The PDK used here is ASAP7 with modified .lib files: the timing, capacitance and power values were changed, while the .lef, .gds and wire RC files are unchanged. All results below are for the modified .lib, and differ from what the original PDK gives.

[src/rtl/risc8_intr_ctrl.sv]
`default_nettype none
// ============================================================================
// Module   : risc8_intr_ctrl
// Purpose  : risc8 interrupt controller. Edge-detects the interrupt lines,
//            masks and prioritises them, and runs the request/ack/RETI handshake.
// Option   : RISC8_INTR_NEST_EN allows a higher-priority source to nest during SERVICE.
// Revision : 1.0 - initial release
// ============================================================================
module risc8_intr_ctrl #(
  parameter int         N_SRC      = 4,
  parameter logic [7:0] VEC_BASE   = 8'hF0,
  parameter int         VEC_STRIDE = 2
) (
  input  logic             clk,
  input  logic             rst_n,
  input  logic [N_SRC-1:0] irq_src,
  input  logic             ien,
  input  logic             mask_we,
  input  logic [N_SRC-1:0] mask_wdata,
  input  logic [N_SRC-1:0] pend_clr,
  output logic             intr_req,
  output logic [7:0]       intr_vec,
  input  logic             intr_ack,
  input  logic             reti,
  output logic [N_SRC-1:0] pending,
  output logic [N_SRC-1:0] in_service,
  output logic [N_SRC-1:0] mask
);

  localparam logic [1:0] ST_IDLE    = 2'd0;
  localparam logic [1:0] ST_REQ     = 2'd1;
  localparam logic [1:0] ST_SERVICE = 2'd2;

  logic [1:0]       state;
  logic [2:0]       sel_idx;
  logic [N_SRC-1:0] irq_q;
  logic [N_SRC-1:0] evt;
  logic [N_SRC-1:0] cand;
  logic [N_SRC-1:0] sel_oh;
  logic [N_SRC-1:0] ack_clr;
  logic [2:0]       cand_idx;
`ifdef RISC8_INTR_NEST_EN
  logic [2:0]       top_idx;
  logic [N_SRC-1:0] top_oh;
  logic [N_SRC-1:0] higher;
  logic [N_SRC-1:0] svc_cand;
  logic [2:0]       svc_idx;
`endif

  // Lowest set index wins; an all-zero vector yields 0 (callers qualify with |v).
  function automatic logic [2:0] lowest_idx(input logic [N_SRC-1:0] v);
    logic [2:0] r;
    r = '0;
    for (int i = N_SRC - 1; i >= 0; i--) begin
      if (v[i]) r = 3'(i);
    end
    return r;
  endfunction

  function automatic logic [7:0] vector_of(input logic [2:0] idx);
    return VEC_BASE + 8'(int'(idx) * VEC_STRIDE);
  endfunction

  always_comb begin
    evt      = irq_src & ~irq_q;
    cand     = pending & mask;
    cand_idx = lowest_idx(cand);
    sel_oh   = '0;
    for (int i = 0; i < N_SRC; i++) begin
      sel_oh[i] = (sel_idx == 3'(i));
    end
    ack_clr  = (state == ST_REQ && intr_ack) ? sel_oh : '0;
`ifdef RISC8_INTR_NEST_EN
    top_idx  = lowest_idx(in_service);
    top_oh   = in_service & (~in_service + N_SRC'(1));
    higher   = '0;
    for (int i = 0; i < N_SRC; i++) begin
      higher[i] = (3'(i) < top_idx);
    end
    svc_cand = cand & higher;
    svc_idx  = lowest_idx(svc_cand);
`endif
  end

  always_ff @(posedge clk) begin
    // irq_q tracks the lines even in reset so a line held high across reset
    // produces no spurious event on release.
    irq_q <= irq_src;
    if (!rst_n) begin
      pending    <= '0;
      mask       <= '0;
      in_service <= '0;
      intr_req   <= 1'b0;
      intr_vec   <= 8'h00;
      sel_idx    <= 3'd0;
      state      <= ST_IDLE;
    end else begin
      pending <= (pending & ~pend_clr & ~ack_clr) | evt;
      if (mask_we) mask <= mask_wdata;

      case (state)
        ST_IDLE: begin
          if (ien && |cand) begin
            sel_idx  <= cand_idx;
            intr_vec <= vector_of(cand_idx);
            intr_req <= 1'b1;
            state    <= ST_REQ;
          end
        end
        ST_REQ: begin
          if (intr_ack) begin
            intr_req   <= 1'b0;
            in_service <= in_service | sel_oh;
            state      <= ST_SERVICE;
          end else if (!ien) begin
            intr_req <= 1'b0;
            state    <= (|in_service) ? ST_SERVICE : ST_IDLE;
          end
        end
        ST_SERVICE: begin
`ifdef RISC8_INTR_NEST_EN
          // RETI always retires the innermost (highest-priority) active level.
          if (reti) begin
            in_service <= in_service & ~top_oh;
            if (in_service == top_oh) state <= ST_IDLE;
          end else if (ien && |svc_cand) begin
            sel_idx  <= svc_idx;
            intr_vec <= vector_of(svc_idx);
            intr_req <= 1'b1;
            state    <= ST_REQ;
          end
`else
          if (reti) begin
            in_service <= in_service & ~sel_oh;
            state      <= ST_IDLE;
          end
`endif
        end
        default: begin
          intr_req <= 1'b0;
          state    <= ST_IDLE;
        end
      endcase
    end
  end

endmodule
`default_nettype wire

[config.mk]
export PLATFORM = asap7
export DESIGN_NAME = risc8_intr_ctrl
export DESIGN_NICKNAME = d
export VERILOG_FILES = /design/src/rtl/risc8_intr_ctrl.sv
export SDC_FILE = /design/constraint.sdc
export NUM_CORES = 1
export LEC_CHECK = 0
export ABC_AREA = 0
export BUFFER_PORTS_ARGS = -buffer_cell BUFx2_ASAP7_75t_R
export CAP_MARGIN = 5
export CORE_MARGIN = 1
export CORE_UTILIZATION = 53
export CORNER = WC
export DETAILED_ROUTE_END_ITERATION = 8
export GPL_ROUTABILITY_DRIVEN = 0
export GPL_TIMING_DRIVEN = 0
export PLACE_DENSITY = 0.9
export SYNTH_ARGS = -nofsm -noshare
export SYNTH_HDL_FRONTEND = slang
export SYNTH_SLANG_ARGS = --single-unit
export WC_NLDM_LIB_FILES = /design/modified/asap7sc7p5t_AO_RVT_SS_nldm_211120.lib /design/modified/asap7sc7p5t_INVBUF_RVT_SS_nldm_220122.lib /design/modified/asap7sc7p5t_OA_RVT_SS_nldm_211120.lib /design/modified/asap7sc7p5t_SIMPLE_RVT_SS_nldm_211120.lib /design/modified/asap7sc7p5t_SEQ_RVT_SS_nldm_220123.lib
[constraint.sdc]
# times in ps, capacitances in fF
create_clock -name clk -period 870 [get_ports clk]
set_input_delay 174 -clock clk [delete_from_list [all_inputs] [get_ports clk]]
set_output_delay 174 -clock clk [all_outputs]
set_load 2 [all_outputs]
[asap7_excerpts/config.mk]
# Some lines of asap7/config.mk
# The design's config.mk overrides what is set with ?=.
export DONT_USE_CELLS          = *x1p*_ASAP7* *xp*_ASAP7*
export DONT_USE_CELLS          += SDF* ICG*
export PLACE_DENSITY ?= 0.60
export MIN_ROUTING_LAYER       ?= M2
export MIN_CLK_ROUTING_LAYER   ?= M4
export MAX_ROUTING_LAYER       ?= M7
[asap7_excerpts/tech.lef]
# Some lines of asap7/lef/asap7_tech_1x_201209.lef
LAYER M1
  TYPE ROUTING ;
  DIRECTION VERTICAL ;
  PITCH 0.036 ;
  WIDTH 0.018 ;
END M1
LAYER M2
  TYPE ROUTING ;
  DIRECTION HORIZONTAL ;
  WIDTH 0.018 ;
  PITCH 0.045 0.036 ;
END M2
LAYER M3
  TYPE ROUTING ;
  DIRECTION VERTICAL ;
  PITCH 0.036 ;
  WIDTH 0.018 ;
END M3
LAYER M4
  TYPE ROUTING ;
  DIRECTION HORIZONTAL ;
  PITCH 0.048 ;
  WIDTH 0.024 ;
END M4
LAYER M5
  TYPE ROUTING ;
  DIRECTION VERTICAL ;
  PITCH 0.048 ;
  WIDTH 0.024 ;
END M5
LAYER M6
  TYPE ROUTING ;
  DIRECTION HORIZONTAL ;
  PITCH 0.064 ;
  WIDTH 0.032 ;
END M6
LAYER M7
  TYPE ROUTING ;
  DIRECTION VERTICAL ;
  PITCH 0.064 ;
  WIDTH 0.032 ;
  TYPE ROUTING ;
  DIRECTION VERTICAL ;
END M7
# Some lines of asap7/lef/asap7sc7p5t_28_R_1x_220121a.lef
SITE asap7sc7p5t
  CLASS CORE ;
  SIZE 0.054 BY 0.270 ;
END asap7sc7p5t
[asap7_excerpts/setRC.tcl]
# Some lines of asap7/setRC.tcl
# kohm/um and fF/um, for estimates until the routed wires are extracted.
set_layer_rc -layer M2 -resistance 4.62311E-02 -capacitance 1.84542E-01
set_layer_rc -layer M3 -resistance 3.63251E-02 -capacitance 1.53955E-01
set_layer_rc -layer M4 -resistance 2.03083E-02 -capacitance 1.89434E-01
set_layer_rc -layer M5 -resistance 1.93005E-02 -capacitance 1.71593E-01
set_layer_rc -layer M6 -resistance 1.18619E-02 -capacitance 1.76146E-01
set_layer_rc -layer M7 -resistance 1.25311E-02 -capacitance 1.47030E-01
set_wire_rc -signal -resistance 3.23151E-02 -capacitance 1.73323E-01
set_wire_rc -clock -resistance 5.13971E-02 -capacitance 1.44549E-01
[asap7_excerpts/modified/cells.lib]
/* Modified .lib (not the original ASAP7 values) */
/* An excerpt, not the whole library; the values are the modified ones that the flow read. It holds,
   for a selection of cell families, the type with the most instances after synthesis (run 1). Some
   cells of the worst setup path after synthesis (run 1) are included. Some of that path's arcs have
   their delay table, with only the index points near the path's slews and loads. Where several
   tables fit an arc's edges, the slowest sets its delay; tables that set no delay on this path are
   left out. The other tables are samples, cut to their first index points. Units and nominal
   conditions, the same in each file, are given once. Everything else is left out. */
/* /design/modified/asap7sc7p5t_AO_RVT_SS_nldm_211120.lib (modified) */
library (asap7sc7p5t_AO_RVT_SS_nldm_211120) {
  delay_model : table_lookup;
  capacitive_load_unit (1,ff);
  leakage_power_unit : "1pW";
  time_unit : "1ps";
  voltage_unit : "1V";
  nom_voltage : 0.63;
  lu_table_template (delay_template_7x7_x1) {
    variable_1 : input_net_transition;
    variable_2 : total_output_net_capacitance;
  }
  cell (AO21x1_ASAP7_75t_R) {
    area : 0.08748;
    leakage_power () {
      value : 1866.82;
    }
    pin (Y) {
      direction : output;
      function : "(A1 * A2) + (B)";
      max_capacitance : 46.08;
    }
    pin (A1) {
      direction : input;
      capacitance : 0.514506;
    }
    pin (A2) {
      direction : input;
      capacitance : 0.528252;
    }
    pin (B) {
      direction : input;
      capacitance : 0.529141;
    }
  }
  cell (AO32x1_ASAP7_75t_R) {
    area : 0.11664;
    pin (Y) {
      direction : output;
      function : "(A1 * A2 * A3) + (B1 * B2)";
      max_capacitance : 46.08;
      timing () {
        related_pin : "A3";
        timing_sense : positive_unate;
        timing_type : combinational;
        when : "(A1 * A2 * B1 * !B2)";
        cell_fall (delay_template_7x7_x1) {
          index_1 ("40, 80, 160");
          index_2 ("0.72, 1.44");
          values ( \
            "70.0902, 77.0302", \
            "82.2783, 89.3682", \
            "99.8135, 107.316" \
          );
        }
      }
    }
    pin (A1) {
      direction : input;
      capacitance : 0.466978;
    }
    pin (A2) {
      direction : input;
      capacitance : 0.382854;
    }
    pin (A3) {
      direction : input;
      capacitance : 0.431154;
    }
    pin (B1) {
      direction : input;
      capacitance : 0.415392;
    }
    pin (B2) {
      direction : input;
      capacitance : 0.373094;
    }
  }
}
/* /design/modified/asap7sc7p5t_INVBUF_RVT_SS_nldm_220122.lib (modified) */
library (asap7sc7p5t_INVBUF_RVT_SS_nldm_211120) {
  lu_table_template (delay_template_7x7_x1) {
    variable_1 : input_net_transition;
    variable_2 : total_output_net_capacitance;
  }
  power_lut_template (power_template_7x7_x1) {
    variable_1 : input_transition_time;
    variable_2 : total_output_net_capacitance;
  }
  cell (BUFx2_ASAP7_75t_R) {
    area : 0.0729;
    leakage_power () {
      value : 2036.77;
    }
    pin (Y) {
      direction : output;
      function : "A";
      max_capacitance : 92.16;
      timing () {
        related_pin : "A";
        timing_sense : positive_unate;
        timing_type : combinational;
        cell_rise (delay_template_7x7_x1) {
          index_1 ("5, 10, 20");
          index_2 ("1.44, 2.88, 5.76");
          values ( \
            "37.831, 46.0424, 61.0164", \
            "40.7715, 49.0197, 63.8395", \
            "46.3404, 54.5141, 69.5018" \
          );
        }
      }
    }
    pin (A) {
      direction : input;
      capacitance : 0.66858;
    }
  }
  cell (INVx1_ASAP7_75t_R) {
    area : 0.04374;
    leakage_power () {
      value : 516.225;
    }
    pin (Y) {
      direction : output;
      function : "!A";
      max_capacitance : 46.08;
      internal_power () {
        related_pin : "A";
        rise_power (power_template_7x7_x1) {
          index_1 ("5, 10, 20");
          index_2 ("0.72, 1.44");
          values ( \
            "0.124642, 0.126566", \
            "0.121079, 0.123821", \
            "0.116996, 0.118892" \
          );
        }
      }
    }
    pin (A) {
      direction : input;
      capacitance : 0.601917;
    }
  }
  cell (INVx5_ASAP7_75t_R) {
    area : 0.10206;
    pin (Y) {
      direction : output;
      function : "!A";
      max_capacitance : 184.32;
      timing () {
        related_pin : "A";
        timing_sense : negative_unate;
        timing_type : combinational;
        cell_fall (delay_template_7x7_x1) {
          index_1 ("160, 320");
          index_2 ("2.88, 5.76");
          values ( \
            "40.6942, 54.7079", \
            "53.9802, 74.0509" \
          );
        }
      }
    }
    pin (A) {
      direction : input;
      capacitance : 2.8057;
    }
  }
}
/* /design/modified/asap7sc7p5t_OA_RVT_SS_nldm_211120.lib (modified) */
library (asap7sc7p5t_OA_RVT_SS_nldm_211120) {
  lu_table_template (delay_template_7x7_x1) {
    variable_1 : input_net_transition;
    variable_2 : total_output_net_capacitance;
  }
  power_lut_template (power_template_7x7_x1) {
    variable_1 : input_transition_time;
    variable_2 : total_output_net_capacitance;
  }
  cell (OA21x2_ASAP7_75t_R) {
    area : 0.10206;
    leakage_power () {
      value : 2770.2;
    }
    pin (Y) {
      direction : output;
      function : "(A1 * B) + (A2 * B)";
      max_capacitance : 92.16;
      timing () {
        related_pin : "A1";
        timing_sense : positive_unate;
        timing_type : combinational;
        cell_rise (delay_template_7x7_x1) {
          index_1 ("5, 10");
          index_2 ("1.44, 2.88, 5.76");
          values ( \
            "29.5934, 35.2795, 45.2041", \
            "31.0938, 36.7878, 46.7156" \
          );
        }
      }
      internal_power () {
        related_pin : "B";
        when : "(!A1 * A2)";
        rise_power (power_template_7x7_x1) {
          index_1 ("5, 10");
          index_2 ("1.44, 2.88");
          values ( \
            "0.105994, 0.11065", \
            "0.104511, 0.109003" \
          );
        }
      }
    }
    pin (A1) {
      direction : input;
      capacitance : 0.759247;
    }
    pin (A2) {
      direction : input;
      capacitance : 0.803528;
    }
    pin (B) {
      direction : input;
      capacitance : 0.78678;
    }
  }
}
/* /design/modified/asap7sc7p5t_SIMPLE_RVT_SS_nldm_211120.lib (modified) */
library (asap7sc7p5t_SIMPLE_RVT_SS_nldm_211120) {
  lu_table_template (delay_template_7x7_x1) {
    variable_1 : input_net_transition;
    variable_2 : total_output_net_capacitance;
  }
  cell (AND2x2_ASAP7_75t_R) {
    area : 0.08748;
    leakage_power () {
      value : 2936;
    }
    pin (Y) {
      direction : output;
      function : "(A * B)";
      max_capacitance : 92.16;
      timing () {
        related_pin : "B";
        timing_sense : positive_unate;
        timing_type : combinational;
        cell_fall (delay_template_7x7_x1) {
          index_1 ("10, 20, 40");
          index_2 ("1.44, 2.88");
          values ( \
            "32.2427, 37.2752", \
            "36.0682, 41.0981", \
            "43.7735, 48.7112" \
          );
        }
      }
    }
    pin (A) {
      direction : input;
      capacitance : 0.671244;
    }
    pin (B) {
      direction : input;
      capacitance : 0.735582;
    }
  }
  cell (NAND2x1_ASAP7_75t_R) {
    area : 0.08748;
    leakage_power () {
      value : 1387.06;
    }
    pin (Y) {
      direction : output;
      function : "(!A) + (!B)";
      max_capacitance : 46.08;
      timing () {
        related_pin : "A";
        timing_sense : negative_unate;
        timing_type : combinational;
        cell_rise (delay_template_7x7_x1) {
          index_1 ("5, 10, 20");
          index_2 ("0.72, 1.44, 2.88");
          values ( \
            "20.5308, 27.0409, 39.7867", \
            "22.786, 29.3519, 42.1506", \
            "27.6382, 34.1643, 46.9634" \
          );
        }
      }
    }
    pin (A) {
      direction : input;
      capacitance : 1.32261;
    }
    pin (B) {
      direction : input;
      capacitance : 1.32195;
    }
  }
  cell (NOR3x1_ASAP7_75t_R) {
    area : 0.16038;
    leakage_power () {
      value : 1522.27;
    }
    pin (Y) {
      direction : output;
      function : "(!A * !B * !C)";
      max_capacitance : 46.08;
      timing () {
        related_pin : "A";
        timing_sense : negative_unate;
        timing_type : combinational;
        cell_rise (delay_template_7x7_x1) {
          index_1 ("5, 10, 20");
          index_2 ("0.72, 1.44, 2.88");
          values ( \
            "16.5366, 22.2668, 33.4094", \
            "17.8048, 23.5971, 34.8", \
            "20.8995, 26.5312, 37.8582" \
          );
        }
      }
    }
    pin (A) {
      direction : input;
      capacitance : 1.80551;
    }
    pin (B) {
      direction : input;
      capacitance : 1.75018;
    }
    pin (C) {
      direction : input;
      capacitance : 1.6843;
    }
  }
  cell (OR3x1_ASAP7_75t_R) {
    area : 0.08748;
    leakage_power () {
      value : 1213.76;
    }
    pin (Y) {
      direction : output;
      function : "(A) + (B) + (C)";
      max_capacitance : 46.08;
    }
    pin (A) {
      direction : input;
      capacitance : 0.593113;
    }
    pin (B) {
      direction : input;
      capacitance : 0.551775;
    }
    pin (C) {
      direction : input;
      capacitance : 0.552338;
    }
  }
  cell (OR5x1_ASAP7_75t_R) {
    area : 0.11664;
    pin (Y) {
      direction : output;
      function : "(A) + (B) + (C) + (D) + (E)";
      max_capacitance : 46.08;
      timing () {
        related_pin : "C";
        timing_sense : positive_unate;
        timing_type : combinational;
        cell_fall (delay_template_7x7_x1) {
          index_1 ("20, 40, 80");
          index_2 ("0.72, 1.44, 2.88");
          values ( \
            "112.207, 123.511, 141.385", \
            "117.621, 128.96, 146.847", \
            "128.021, 139.438, 157.294" \
          );
        }
      }
    }
    pin (A) {
      direction : input;
      capacitance : 0.521703;
    }
    pin (B) {
      direction : input;
      capacitance : 0.469518;
    }
    pin (C) {
      direction : input;
      capacitance : 0.46785;
    }
    pin (D) {
      direction : input;
      capacitance : 0.469232;
    }
    pin (E) {
      direction : input;
      capacitance : 0.509404;
    }
  }
  cell (TIELOx1_ASAP7_75t_R) {
    area : 0.04374;
    leakage_power () {
      value : 2.75286;
    }
    pin (L) {
      direction : output;
      function : "0";
    }
  }
}
/* /design/modified/asap7sc7p5t_SEQ_RVT_SS_nldm_220123.lib (modified) */
library (asap7sc7p5t_SEQ_RVT_SS_nldm_220123) {
  lu_table_template (delay_template_7x7) {
    variable_1 : input_net_transition;
    variable_2 : total_output_net_capacitance;
  }
  power_lut_template (passive_power_template_7x1) {
    variable_1 : input_transition_time;
  }
  cell (DFFHQNx1_ASAP7_75t_R) {
    area : 0.2916;
    leakage_power () {
      value : 2770.45;
    }
    pin (QN) {
      direction : output;
      function : "IQN";
      max_capacitance : 46.08;
      timing () {
        related_pin : "CLK";
        timing_sense : non_unate;
        timing_type : rising_edge;
        cell_rise (delay_template_7x7) {
          index_1 ("5, 10, 20");
          index_2 ("5.76, 11.52, 23.04");
          values ( \
            "194.98, 262.238, 393.113", \
            "198.173, 265.436, 396.312", \
            "204.685, 271.934, 402.815" \
          );
        }
      }
    }
    pin (CLK) {
      direction : input;
      capacitance : 0.522566;
      internal_power () {
        when : "(!D * !QN)";
        fall_power (passive_power_template_7x1) {
          index_1 ("5, 10");
          values ( \
            "0.428737, 0.426739" \
          );
        }
      }
    }
    pin (D) {
      direction : input;
      capacitance : 0.613929;
    }
    ff (IQN,IQNN) {
      clocked_on : "CLK";
      next_state : "!D";
    }
  }
}
(results with the modified .lib)
Word-level counts from Yosys, hierarchy flattened
Cells that the tools add are included.
Cells by class
  add/subtract/negate cells: 1
  equality and inequality tests: 9
  muxes and demuxes: 18
  bitwise operators: 12
  reductions and logical operators: 11
Operators by type and width (count)
  $and A4 B4 Y4: 5
  $not A4 Y4: 4
  $mux W2: 6
  $mux W4: 3
  $mux W3: 3
  $reduce_and A3 Y1: 3
  $or A4 B4 Y4: 2
  $pmux W4 S2: 1
  $reduce_or A4 Y1: 2
  $add A5 B5 Y6 const A: 1
  $eq A3 B2 Y1 const B: 2
  $ne A2 B2 Y1 const B: 3
  $pmux W2 S3: 1
  $eq A3 B1 Y1 const B: 1
  $logic_not A3 Y1: 1
  $mux W1: 3
  $ne A3 B3 Y1 const B: 1
  $pmux W1 S3: 1
  $eq A2 B1 Y1 const B: 1
  $eq A2 B2 Y1 const B: 1
  $logic_and A1 B1 Y1: 2
  $logic_not A2 Y1: 1
  $reduce_and A2 Y1: 1
  $reduce_bool A2 Y1: 1
  $not A1 Y1: 1
Word-level totals
  register bits after elaboration: 30
  input port bits: 18
  output and inout bits: 21
  word-level logic and storage cells: 59

Depth between registers and ports, before layout
Gate-level depths: netlist (run 1).
  word-level depth: 6
  depth in mapped cells: 4
  gate-level depth less buffers: 4

Worst setup path before layout (run 1)
No wires, ideal clock.
  kind: register -> register
  from: register sel_idx[0]
  to: register pending[2]
  setup time: 16.6 ps
  arrival: 521.9 ps
  required time: 853.4 ps
  path slack: 331.5 ps
  cell stages (with the launch flop): 5
  path buffers: 0
  clock period less this slack: 538.5 ps
  cells stage by stage: DFFHQNx1 -> INVx5 -> OR5x1 -> AO32x1 -> AND2x2
Between the ends
  longest elaborated chain between the ends: 5
Ends and longest elaborated chain
  start: declaration: RTL line 35  | logic [2:0] sel_idx;
  start signal: assignment: RTL line 104  | sel_idx <= cand_idx;
  $eq A3 B2 Y1: RTL line 70  | sel_oh[i] = (sel_idx == 3'(i));
  $mux W4: RTL line 72  | ack_clr = (state == ST_REQ && intr_ack) ? sel_oh : '0;
  $not A4 Y4: RTL line 98  | pending <= (pending & ~pend_clr & ~ack_clr) | evt;
  $and A4 B4 Y4: RTL line 98
  $or A4 B4 Y4: RTL line 98
  end signal: assignment: RTL line 98
  end: declaration: RTL line 25  | output logic [N_SRC-1:0] pending,
No other way between the ends.
A chain may end at the register's enable or synchronous reset.

Cells and area after synthesis (run 1), for the excerpt's cell types
Cells by type
  INVx1: count 23, total area 1.006 um2
  DFFHQNx1: count 22, total area 6.415 um2
  OA21x2: count 7, total area 0.714 um2
  AND2x2: count 7, total area 0.612 um2
  NAND2x1: count 7, total area 0.612 um2
  BUFx2: count 7, total area 0.510 um2
  AO21x1: count 5, total area 0.437 um2
  AO32x1: count 3, total area 0.350 um2
  OR3x1: count 2, total area 0.175 um2
  NOR3x1: count 1, total area 0.160 um2
  OR5x1: count 1, total area 0.117 um2
  INVx5: count 1, total area 0.102 um2
  TIELOx1: count 1, total area 0.044 um2
  other types (12): count 26, total area 2.945 um2
  all cells: count 113, total area 14.201 um2

Cell delays on the worst setup path before layout (run 1)
No wires, ideal clock.
Start of the path
  kind: register -> register
  clock arrival at the launching flip-flop: 0.0 ps
Arcs
  DFFHQNx1: arc CLK->QN, edge in and out rise->rise, input slew 0.0 ps, output load 7.85 fF, arc delay 216.2 ps, output arrival 216.2 ps
  INVx5: arc A->Y, edge in and out rise->fall, input slew 221.9 ps, output load 3.20 fF, arc delay 47.7 ps, output arrival 263.8 ps
  OR5x1: arc C->Y, edge in and out fall->fall, input slew 61.6 ps, output load 2.16 fF, arc delay 143.5 ps, output arrival 407.3 ps
  AO32x1: arc A3->Y, edge in and out fall->fall, input slew 69.3 ps, output load 0.74 fF, arc delay 79.2 ps, output arrival 486.5 ps
  AND2x2: arc B->Y, edge in and out fall->fall, input slew 25.7 ps, output load 0.61 fF, arc delay 35.4 ps, output arrival 521.9 ps
End of the path
  arrival: 521.9 ps
  required time: 853.4 ps
  path slack: 331.5 ps

(results with the modified .lib)
==> out/qor.txt, run 1 <==
CP Cell Sequence: INVx5, BUFx2
Via-to-Cell Ratio: 5.70
clk_skew: 11.5 ps
CTS tree: built
Commonest cells post-synth: INVx1, DFFHQNx1
starting density of the core: 57.0%
number of max-cap violations: 0
I/O pins: 39
CP arrival: 509 ps
clk sinks: 22
Worst R2R Start: sel_idx[0]
syn avg cell area: 0.126 µm²
clock buffer depth: 2
slowest cell delay on critical path: 270 ps
Final Max Slew Viols: 0
type of origin of the critical path: flop
Core ar.: 24.9 µm²
slowest CP cell: DFFHQNx1
CTS buffer count: 3
count leader, synth: INVx1
average wire per standard cell: 1.41 µm
FF-to-FF setup slack: 307 ps
Setup Fix Bufs, Post-CTS: 0
total number of vias: 1077
RR Endpoint: pending[2]
Worst VDD drop: 1.30 mV
status: complete, no violations
Clock Latency Late Sink: 120 ps
count of different cell masters after synthesis: 25
Max Clk Rate: 1.46 GHz
top-area cell type share of the netlist area: 45.2%
CP Class: flop to output port
WL M4: 32 µm
clock transition at the registers of the reported paths: 97 ps
# setup viols final: 0
Post-Syn Area: 14.2 µm²
fill cell count: 154
WL M3: 131 µm
vias in the first global route: 1079
# H-tree levels: 1
drt pass-1 iters: 3
predominant post-synthesis flop cell: DFFHQNx1
Pwr Total: 0.0467 mW
Diodes inserted: 0
Seq/Total Area, Yosys: 45.2%
worst endpoint required time: 696 ps
final worst-path cycle share: 78.6%
area grow syn2layout: 28.4%
M2 WL: 91 µm
largest area contributor in the netlist: DFFHQNx1
unrepaired setup endpoints after global routing: false
critical hold path startpoint: irq_src[3]
GRT Util Overall: 6.68%
initial DRC count: 39
largest net degree at the start of global routing: 13
Worst slew margin: 24.0%
Ys Warns: 1
Async SR Flop Fraction: 0%
minimum clock period: 683 ps
DR DRC count: 0
Nets: 172
Chip Width: 7.18 µm
PostCTS Resize Cnt: 0
hpwl dp: 232 µm
die span in y: 7.18 µm
antenna-violating nets left: 0
CP Max Fanout: 6
Mapped Cells: 113
hold_buf cts: 0
first-pass GRT wire length: 438 µm
Hold Path End: irq_q[3]
Worst Reg2Reg Path Length in Cells: 4
setup TNS: 0 ps
Leak: 244 nW
#FFs+latches synth: 22
# rows: 18
synth top area cells: DFFHQNx1, INVx1, OA21x2
Pwr per Cell Area: 2560 mW/mm²
fraction of layout cells with a size suffix above 1: 46.4%
worst min-delay path category: input port to flop
Port Buffers: 35
GRT overflow: 0
CTS Root Cell: BUFx2
Critical Path Sink Type: output port
Die Area: 51.5 µm²
Total Wirelength: 266 µm
Worst Tran Pin Value: 243 ps
hold depth: 1
Final Hold Viols: 0
[worst max-delay path, delay by kind of cell (launching register included)]
| kind | cells | cell delay [ps] |
|---|---|---|
| buffers and inverters | 2 | 118 |
| DFF | 1 | 270 |
[cells by family (layout without fill, tap and decap cells)]
group	after synthesis	in the layout	share of synthesized area [%]
compound gates	30	30	24.1
buf+inv	33	72	12.2
simple gates	27	27	18.2
other cells	1	2	0.308
flops	22	22	45.2
[worst max path at each step]
stage | startpoint | end | slack (ps) | depth (start not counted)
2_1_floorplan | sel_idx[0] | pending[2] | 332 | 4
3_3_place_gp | sel_idx[0] | pending[2] | 321 | 4
3_5_place_dp | sel_idx[0] | pending[2] | 316 | 4
4_1_cts | sel_idx[0] | intr_vec[1] | 186 | 2
5_1_grt | sel_idx[0] | intr_vec[1] | 167 | 2
6_report | sel_idx[0] | intr_vec[1] | 187 | 2
[cell type report]
class / instances / area, µm² / area share [%]
tap: 36 / 1.05 / 5.76
sequential: 22 / 6.42 / 35.2
clock buffer: 4 / 0.394 / 2.16
timing repair buffer: 35 / 2.55 / 14.0
inverter: 26 / 1.22 / 6.71
buffer: 7 / 0.510 / 2.80
tie: 2 / 0.0875 / 0.480
multi-input combinational: 57 / 6.01 / 32.9
[placed cells by master (no fill, tap or decap), types with 2 or more instances in the layout]
| cell | count |
|---|---|
| OAI22x1 | 2 |
| INVx2 | 2 |
| AO21x1 | 5 |
| OA21x2 | 7 |
| DFFHQNx1 | 22 |
| INVx1 | 23 |
| NAND2x1 | 7 |
| AOI21x1 | 4 |
| AOI211x1 | 2 |
| AO32x1 | 3 |
| OR3x1 | 2 |
| AND2x2 | 7 |
| OA211x2 | 6 |
| AND3x1 | 3 |
| BUFx2 | 45 |
| TIELOx1 | 2 |
| AND5x1 | 2 |
[metal layers]
layer / part of all wire (%) / GRT usage, % / vias to the layer above
M1: - / - / 448
M2: 34 / 12.3 / 543
M3: 49 / 14.3 / 67
M4: 12 / 3.69 / 19
M5: 4.1 / 2.26 / 0
M6: 0 / 0 / 0
M7: 0 / 0 / -
[through the flow]
step | setup slack, ps | std cells | utilization [%] | instance area, µm² | hold slack (ps)
3_5_place_dp | 316 | 185 | 71.6 | 17.8 | 167
2_1_floorplan | 332 | 114 | - | 14.2 | 146
3_3_place_gp | 321 | 185 | 71.6 | 17.8 | 167
5_1_grt | 167 | 189 | 73.2 | 18.2 | 16.7
4_1_cts | 186 | 189 | 73.2 | 18.2 | 25.3
6_report | 187 | 189 | 73.2 | 18.2 | 26.4
[power breakdown]
part | leakage, nW | internal [mW] | switching, mW | total [mW]
combinational | 185 | 0.00370 | 0.00384 | 0.00772
clock | 6.62 | 0.00690 | 0.00777 | 0.0147
sequential | 53.1 | 0.0233 | 0.000966 | 0.0243
[state kept, by name, summed over array words and instances, names as in the netlist]
register and flops:
in_service 4, intr_req 1, intr_vec 2, irq_q 4, mask 4, pending 4
sel_idx 1, state 2
Power figures use the tool's default switching activity.
==> run 2, diff against run 1 <==
- CORE_UTILIZATION: 53 -> 45
- PLACE_DENSITY: 0.9 -> 0.82
- clock period: 870 -> 580 ps (I/O delays scaled with it)
(results with the modified .lib)
==> out/qor.txt, run 2 (same netlist as run 1, synthesis figures left out) <==
initial DRC count: 8 (was 39)
Pwr Total: 0.0726 mW (was 0.0467 mW)
hpwl dp: 216 µm (was 232 µm)
hold_ws: 7.52 ps (was 26.4 ps)
minimum clock period: 575 ps
worst slack, placed: 29.5 ps (was 316 ps)
slowest cell delay on critical path: 180 ps (was 270 ps)
clock buffer depth: 2 (unchanged)
slowest CP cell: DFFHQNx1 (unchanged)
total number of vias: 1153 (was 1077)
drt pass-1 iters: 2 (was 3)
Die Area: 58.0 µm² (was 51.5 µm²)
Clock Latency Late Sink: 123 ps (was 120 ps)
GRT overflow: 0 (unchanged)
Final Max Slew Viols: 0 (unchanged)
Leak: 284 nW (was 244 nW)
clk sinks: 22 (unchanged)
vias in the first global route: 1099 (was 1079)
worst setup margin: 4.72 ps (was 187 ps)
final worst-path cycle share: 99.2%
grt M3 use: 10.9% (was 14.3%)
fill cell count: 166 (was 154)
worst endpoint required time: 464 ps (was 696 ps)
Worst slew margin: 45.1% (was 24.0%)
Worst Tran Pin Value: 176 ps (was 243 ps)
unrepaired setup endpoints after global routing: true (was false)
first-pass GRT wire length: 443 µm (was 438 µm)
type of origin of the critical path: flop (unchanged)
CTS tree: built (unchanged)
Core ar.: 30.0 µm² (was 24.9 µm²)
most common cell after layout, fill and taps aside: BUFx2 (unchanged)
Top delay family on crit path: flip-flops (unchanged)
clock transition at the registers of the reported paths: 101 ps (was 97 ps)
DR DRC count: 0 (unchanged)
clk_skew: 12.4 ps (was 11.5 ps)
CP Cell Sequence: INVx2, BUFx3, BUFx6f (was INVx5, BUFx2)
Worst VDD drop: 2.06 mV (was 1.30 mV)
M4 layer usage reported by global route: 2.97% (was 3.69%)
largest net degree at the start of global routing: 13 (unchanged)
area grow syn2layout: 39.7% (was 28.4%)
die span in y: 7.62 µm (was 7.18 µm)
worst min-delay path category: input port to flop (unchanged)
most frequent cells in the layout: BUFx2, INVx1, DFFHQNx1 (unchanged)
area occupied by multi-input gates: 6.01 µm² (unchanged)
CP arrival: 459 ps (was 509 ps)
# H-tree levels: 1 (unchanged)
Critical Path Sink Type: output port (unchanged)
CTS buffer count: 3 (unchanged)
CP bufs+invs: 3 (was 2)
M2 GRT Util: 12.3% (about the same)
layer with the highest usage: M2 (was M3)
Nets: 188 (was 172)
Via-to-Cell Ratio: 5.52 (was 5.70)
antenna-violating nets left: 0 (unchanged)
# setup viols final: 0 (unchanged)
Chip Width: 7.62 µm (was 7.18 µm)
starting density of the core: 47.3% (was 57.0%)
Reg area: 6.43 µm² (was 6.42 µm²)
CP Max Fanout: 5 (was 6)
CTS Root Cell: BUFx2 (unchanged)
Diodes inserted: 0 (unchanged)
CP Class: flop to output port (unchanged)
I/O pins: 39 (unchanged)
Max Clk Rate: 1.74 GHz
WL M3: 128 µm (was 131 µm)
status: complete, no violations (unchanged)
GRT Util Overall: 5.84% (was 6.68%)
WL M4: 30 µm (was 32 µm)
number of max-cap violations: 0 (unchanged)
Port Buffers: 35 (unchanged)
Final Hold Viols: 0 (unchanged)
Total Wirelength: 274 µm (was 266 µm)
average wire per standard cell: 1.31 µm (was 1.41 µm)
fraction of layout cells with a size suffix above 1: 52.7% (was 46.4%)
Pwr per Cell Area: 3660 mW/mm² (was 2560 mW/mm²)
M2 WL: 99 µm (was 91 µm)
# rows: 20 (was 18)
-- run 2: changes by cell type in the layout (fill, tap and decap cells not counted), sizes merged --
cell and change:
BUF +16
-- run 2: timing repair --
item | in CTS | in global routing
hold buffers | 4 | 0
resized for setup | 3 | 10
endpoints found under the hold margin | 4 | 0
endpoints found under the setup margin | 7 | 10
cloned | 0 | 0
setup buffers | 3 | 9
-- run 2: through the flow --
step / setup TNS (ps) / instances / utilization [%] / instance area, µm²
3_5_place_dp: 0 / 189 / 59.8 / 18.0
6_report: 0 / 209 / 66.1 / 19.8
5_1_grt: -63.4 / 209 / 66.1 / 19.8
4_1_cts: -18.7 / 200 / 63.0 / 18.9
3_3_place_gp: 0 / 189 / 59.8 / 18.0
2_1_floorplan: 0 / 114 / - / 14.2
-- run 2: worst reg2reg max path, stage delays in order (launching register included) --
cell and delay [ps]:
DFFHQNx2 239, BUFx3 88, OR5x2 147, AO32x1 78, AND2x2 36
-- run 2: cell type report --
| type | count | share of cell area (%) |
|---|---|---|
| flip-flops and latches | 22 | 32.4 |
| multi-input cells | 57 | 30.3 |
| repair buffers | 51 | 20.0 |
| inverters | 26 | 6.25 |
| well taps | 40 | 5.88 |
| plain buffers | 7 | 2.79 |
| clock buffers | 4 | 1.98 |
| tie cells | 2 | 0.441 |
-- run 2: per-layer routing --
layer  up-vias  share of wire (%)
M7           -                  0
M6           0                  0
M5           0                5.8
M4          22                 11
M3          55                 47
M2         596                 36
M1         480                  -
-- run 2: final timing paths --
check                   start  cells after the start     endpoint  slack, ps
setup / recovery  intr_vec[6]                      3  intr_vec[7]          5
hold / removal    pend_clr[3]                      3   pending[3]          8
setup reg to reg   sel_idx[0]                      4   pending[1]         15
hold reg to reg      irq_q[0]                      2   pending[0]        165
-- run 2: power by group --
group          leakage, nW  switching (mW)  internal, mW
registers             53.6        0.000887        0.0350
clock network         6.62          0.0121        0.0104
logic                  224         0.00681       0.00723
total                  284          0.0198        0.0525
==> run 3, diff against run 2 <==
--- a/config.mk
+++ b/config.mk
@@ -10,4 +10,6 @@
 export CAP_MARGIN = 5
+export CELL_PAD_IN_SITES_DETAIL_PLACEMENT = 1
+export CELL_PAD_IN_SITES_GLOBAL_PLACEMENT = 2
 export CORE_MARGIN = 1
-export CORE_UTILIZATION = 45
+export CORE_UTILIZATION = 27
 export CORNER = WC
@@ -16,3 +18,3 @@
 export GPL_TIMING_DRIVEN = 0
-export PLACE_DENSITY = 0.82
+export PLACE_DENSITY = 0.81
 export SYNTH_ARGS = -nofsm -noshare
==> constraint.sdc (replaced) <==
# times in ps, capacitances in fF
create_clock -name clk -period 580 [get_ports clk]
set_input_delay 58 -clock clk [delete_from_list [all_inputs] [get_ports clk]]
set_output_delay 58 -clock clk [all_outputs]
set_load 2 [all_outputs]
(results with the modified .lib)
==> out/qor.txt, run 3 (same netlist as run 1, synthesis figures left out) <==
worst slack, placed: 24.7 ps (was 29.5 ps)
CP arrival: 491 ps (was 459 ps)
Via-to-Cell Ratio: 5.06 (was 5.52)
most common cell after layout, fill and taps aside: BUFx2 (unchanged)
WL M4: 23 µm (was 30 µm)
CTS Root Cell: BUFx2 (unchanged)
Diodes inserted: 0 (unchanged)
final worst-path cycle share: 94.6% (was 99.2%)
non-filler cells in the finished layout: 230 (was 209)
slowest cell delay on critical path: 228 ps (was 180 ps)
vias in the first global route: 1244 (was 1099)
die span in y: 9.25 µm (was 7.62 µm)
Final Hold Viols: 0 (unchanged)
hpwl dp: 247 µm (was 216 µm)
Die Area: 85.6 µm² (was 58.0 µm²)
clock buffer depth: 2 (unchanged)
Reg area: 6.43 µm² (unchanged)
most frequent cells in the layout: BUFx2, INVx1, DFFHQNx1 (unchanged)
starting density of the core: 28.2% (was 47.3%)
# rows: 26 (was 20)
GRT Util Overall: 4.76% (was 5.84%)
CTS tree: built (unchanged)
Worst slew margin: 45.9% (was 45.1%)
CTS buffer count: 3 (unchanged)
worst setup margin: 31.2 ps (was 4.72 ps)
# setup viols final: 0 (unchanged)
clk sinks: 22 (unchanged)
GRT overflow: 0 (unchanged)
worst min-delay path category: input port to flop (unchanged)
slowest CP cell: DFFHQNx1 (unchanged)
clk_skew: 12.5 ps (was 12.4 ps)
Leak: 269 nW (was 284 nW)
CP Class: flop to output port (unchanged)
DP Cell Count: 201 (was 189)
initial DRC count: 14 (was 8)
worst endpoint required time: 522 ps (was 464 ps)
Worst Tran Pin Value: 173 ps (was 176 ps)
fraction of layout cells with a size suffix above 1: 54.5% (was 52.7%)
area grow syn2layout: 43.9% (was 39.7%)
Worst VDD drop: 0.696 mV (was 2.06 mV)
fill cell count: 341 (was 166)
largest net degree at the start of global routing: 12 (was 13)
Nets: 198 (was 188)
Max Clk Rate: 1.82 GHz (was 1.74 GHz)
drt pass-1 iters: 2 (unchanged)
Final Max Slew Viols: 0 (unchanged)
Clock Latency Late Sink: 122 ps (was 123 ps)
CP Max Fanout: 5 (unchanged)
DR DRC count: 0 (unchanged)
average wire per standard cell: 1.33 µm (was 1.31 µm)
# H-tree levels: 1 (unchanged)
Total Wirelength: 305 µm (was 274 µm)
type of origin of the critical path: flop (unchanged)
status: complete, no violations (unchanged)
clock transition at the registers of the reported paths: 97 ps (was 101 ps)
unrepaired setup endpoints after global routing: false (was true)
Port Buffers: 35 (unchanged)
first-pass GRT wire length: 527 µm (was 443 µm)
minimum clock period: 549 ps (was 575 ps)
number of max-cap violations: 0 (unchanged)
antenna-violating nets left: 0 (unchanged)
Core ar.: 50.4 µm² (was 30.0 µm²)
setup TNS: 0 ps (unchanged)
Chip Width: 9.25 µm (was 7.62 µm)
total number of vias: 1163 (was 1153)
area occupied by multi-input gates: 6.01 µm² (unchanged)
M2 WL: 122 µm (was 99 µm)
Setup Fix Bufs, Post-CTS: 0 (was 3)
Critical Path Sink Type: output port (unchanged)
WL M3: 144 µm (was 128 µm)
I/O pins: 39 (unchanged)
CP Cell Sequence: INVx2, BUFx2 (was INVx2, BUFx3, BUFx6f)
Pwr per Cell Area: 3280 mW/mm² (was 3660 mW/mm²)
run 3: path summary, 6_finish.rpt:
kind | slack, ps | depth (start not counted) | to | startpoint
min reg2reg | 164 | 2 | pending[0] | irq_q[0]
max | 31 | 2 | intr_vec[2] | intr_vec[2]
min | 17 | 4 | state[0] | intr_ack
max reg2reg | 35 | 4 | pending[1] | state[1]
run 3: routing by layer:
layer  part of all wire (%)  global-route usage [%]
M7                        0                       0
M6                        0                       0
M5                      4.9                    1.87
M4                      7.5                    2.50
M3                       47                    9.86
M2                       40                    8.95
run 3: what timing repair did:
| action | 4_1_cts | 5_1_grt |
|---|---|---|
| resized for setup | 0 | 1 |
| hold buffers | 25 | 1 |
| endpoints found under the setup margin | 0 | 1 |
| endpoints found under the hold margin | 15 | 1 |
run 3: power breakdown:
group,total [mW],internal (mW),switching (mW),leakage [nW]
clock,0.0165,0.00492,0.0115,3.06
combinational,0.0143,0.00759,0.00645,212
sequential,0.0364,0.0349,0.00143,53.6
total,0.0671,0.0474,0.0194,269
run 3: cell type report:
class,instances,share of cell area [%]
Clock buffer,3,1.07
Tap cell,52,7.42
Buffer,7,2.50
Multi-Input combinational cell,57,29.4
Tie cell,2,0.428
Sequential cell,22,31.5
Inverter,26,5.99
Timing Repair Buffer,61,21.8
run 3: stage by stage:
stage / cell area, µm² / utilization, % / power (mW) / hold slack [ps]
final: 20.4 / 40.5 / 0.0671 / 16.6
after global routing: 20.4 / 40.5 / 0.0693 / 10.9
after CTS: 20.4 / 40.4 / 0.0674 / 0.598
after detailed placement: 18.3 / 36.3 / 0.0492 / 75.0
after global placement: 18.3 / 36.3 / 0.0491 / 74.1
after floorplan: 14.2 / - / 0.0446 / 29.6
run 3: critical path: cells and delay by family, from the launching register on:
family | cells | cell delay (ps)
buf+inv | 2 | 141
flops | 1 | 228
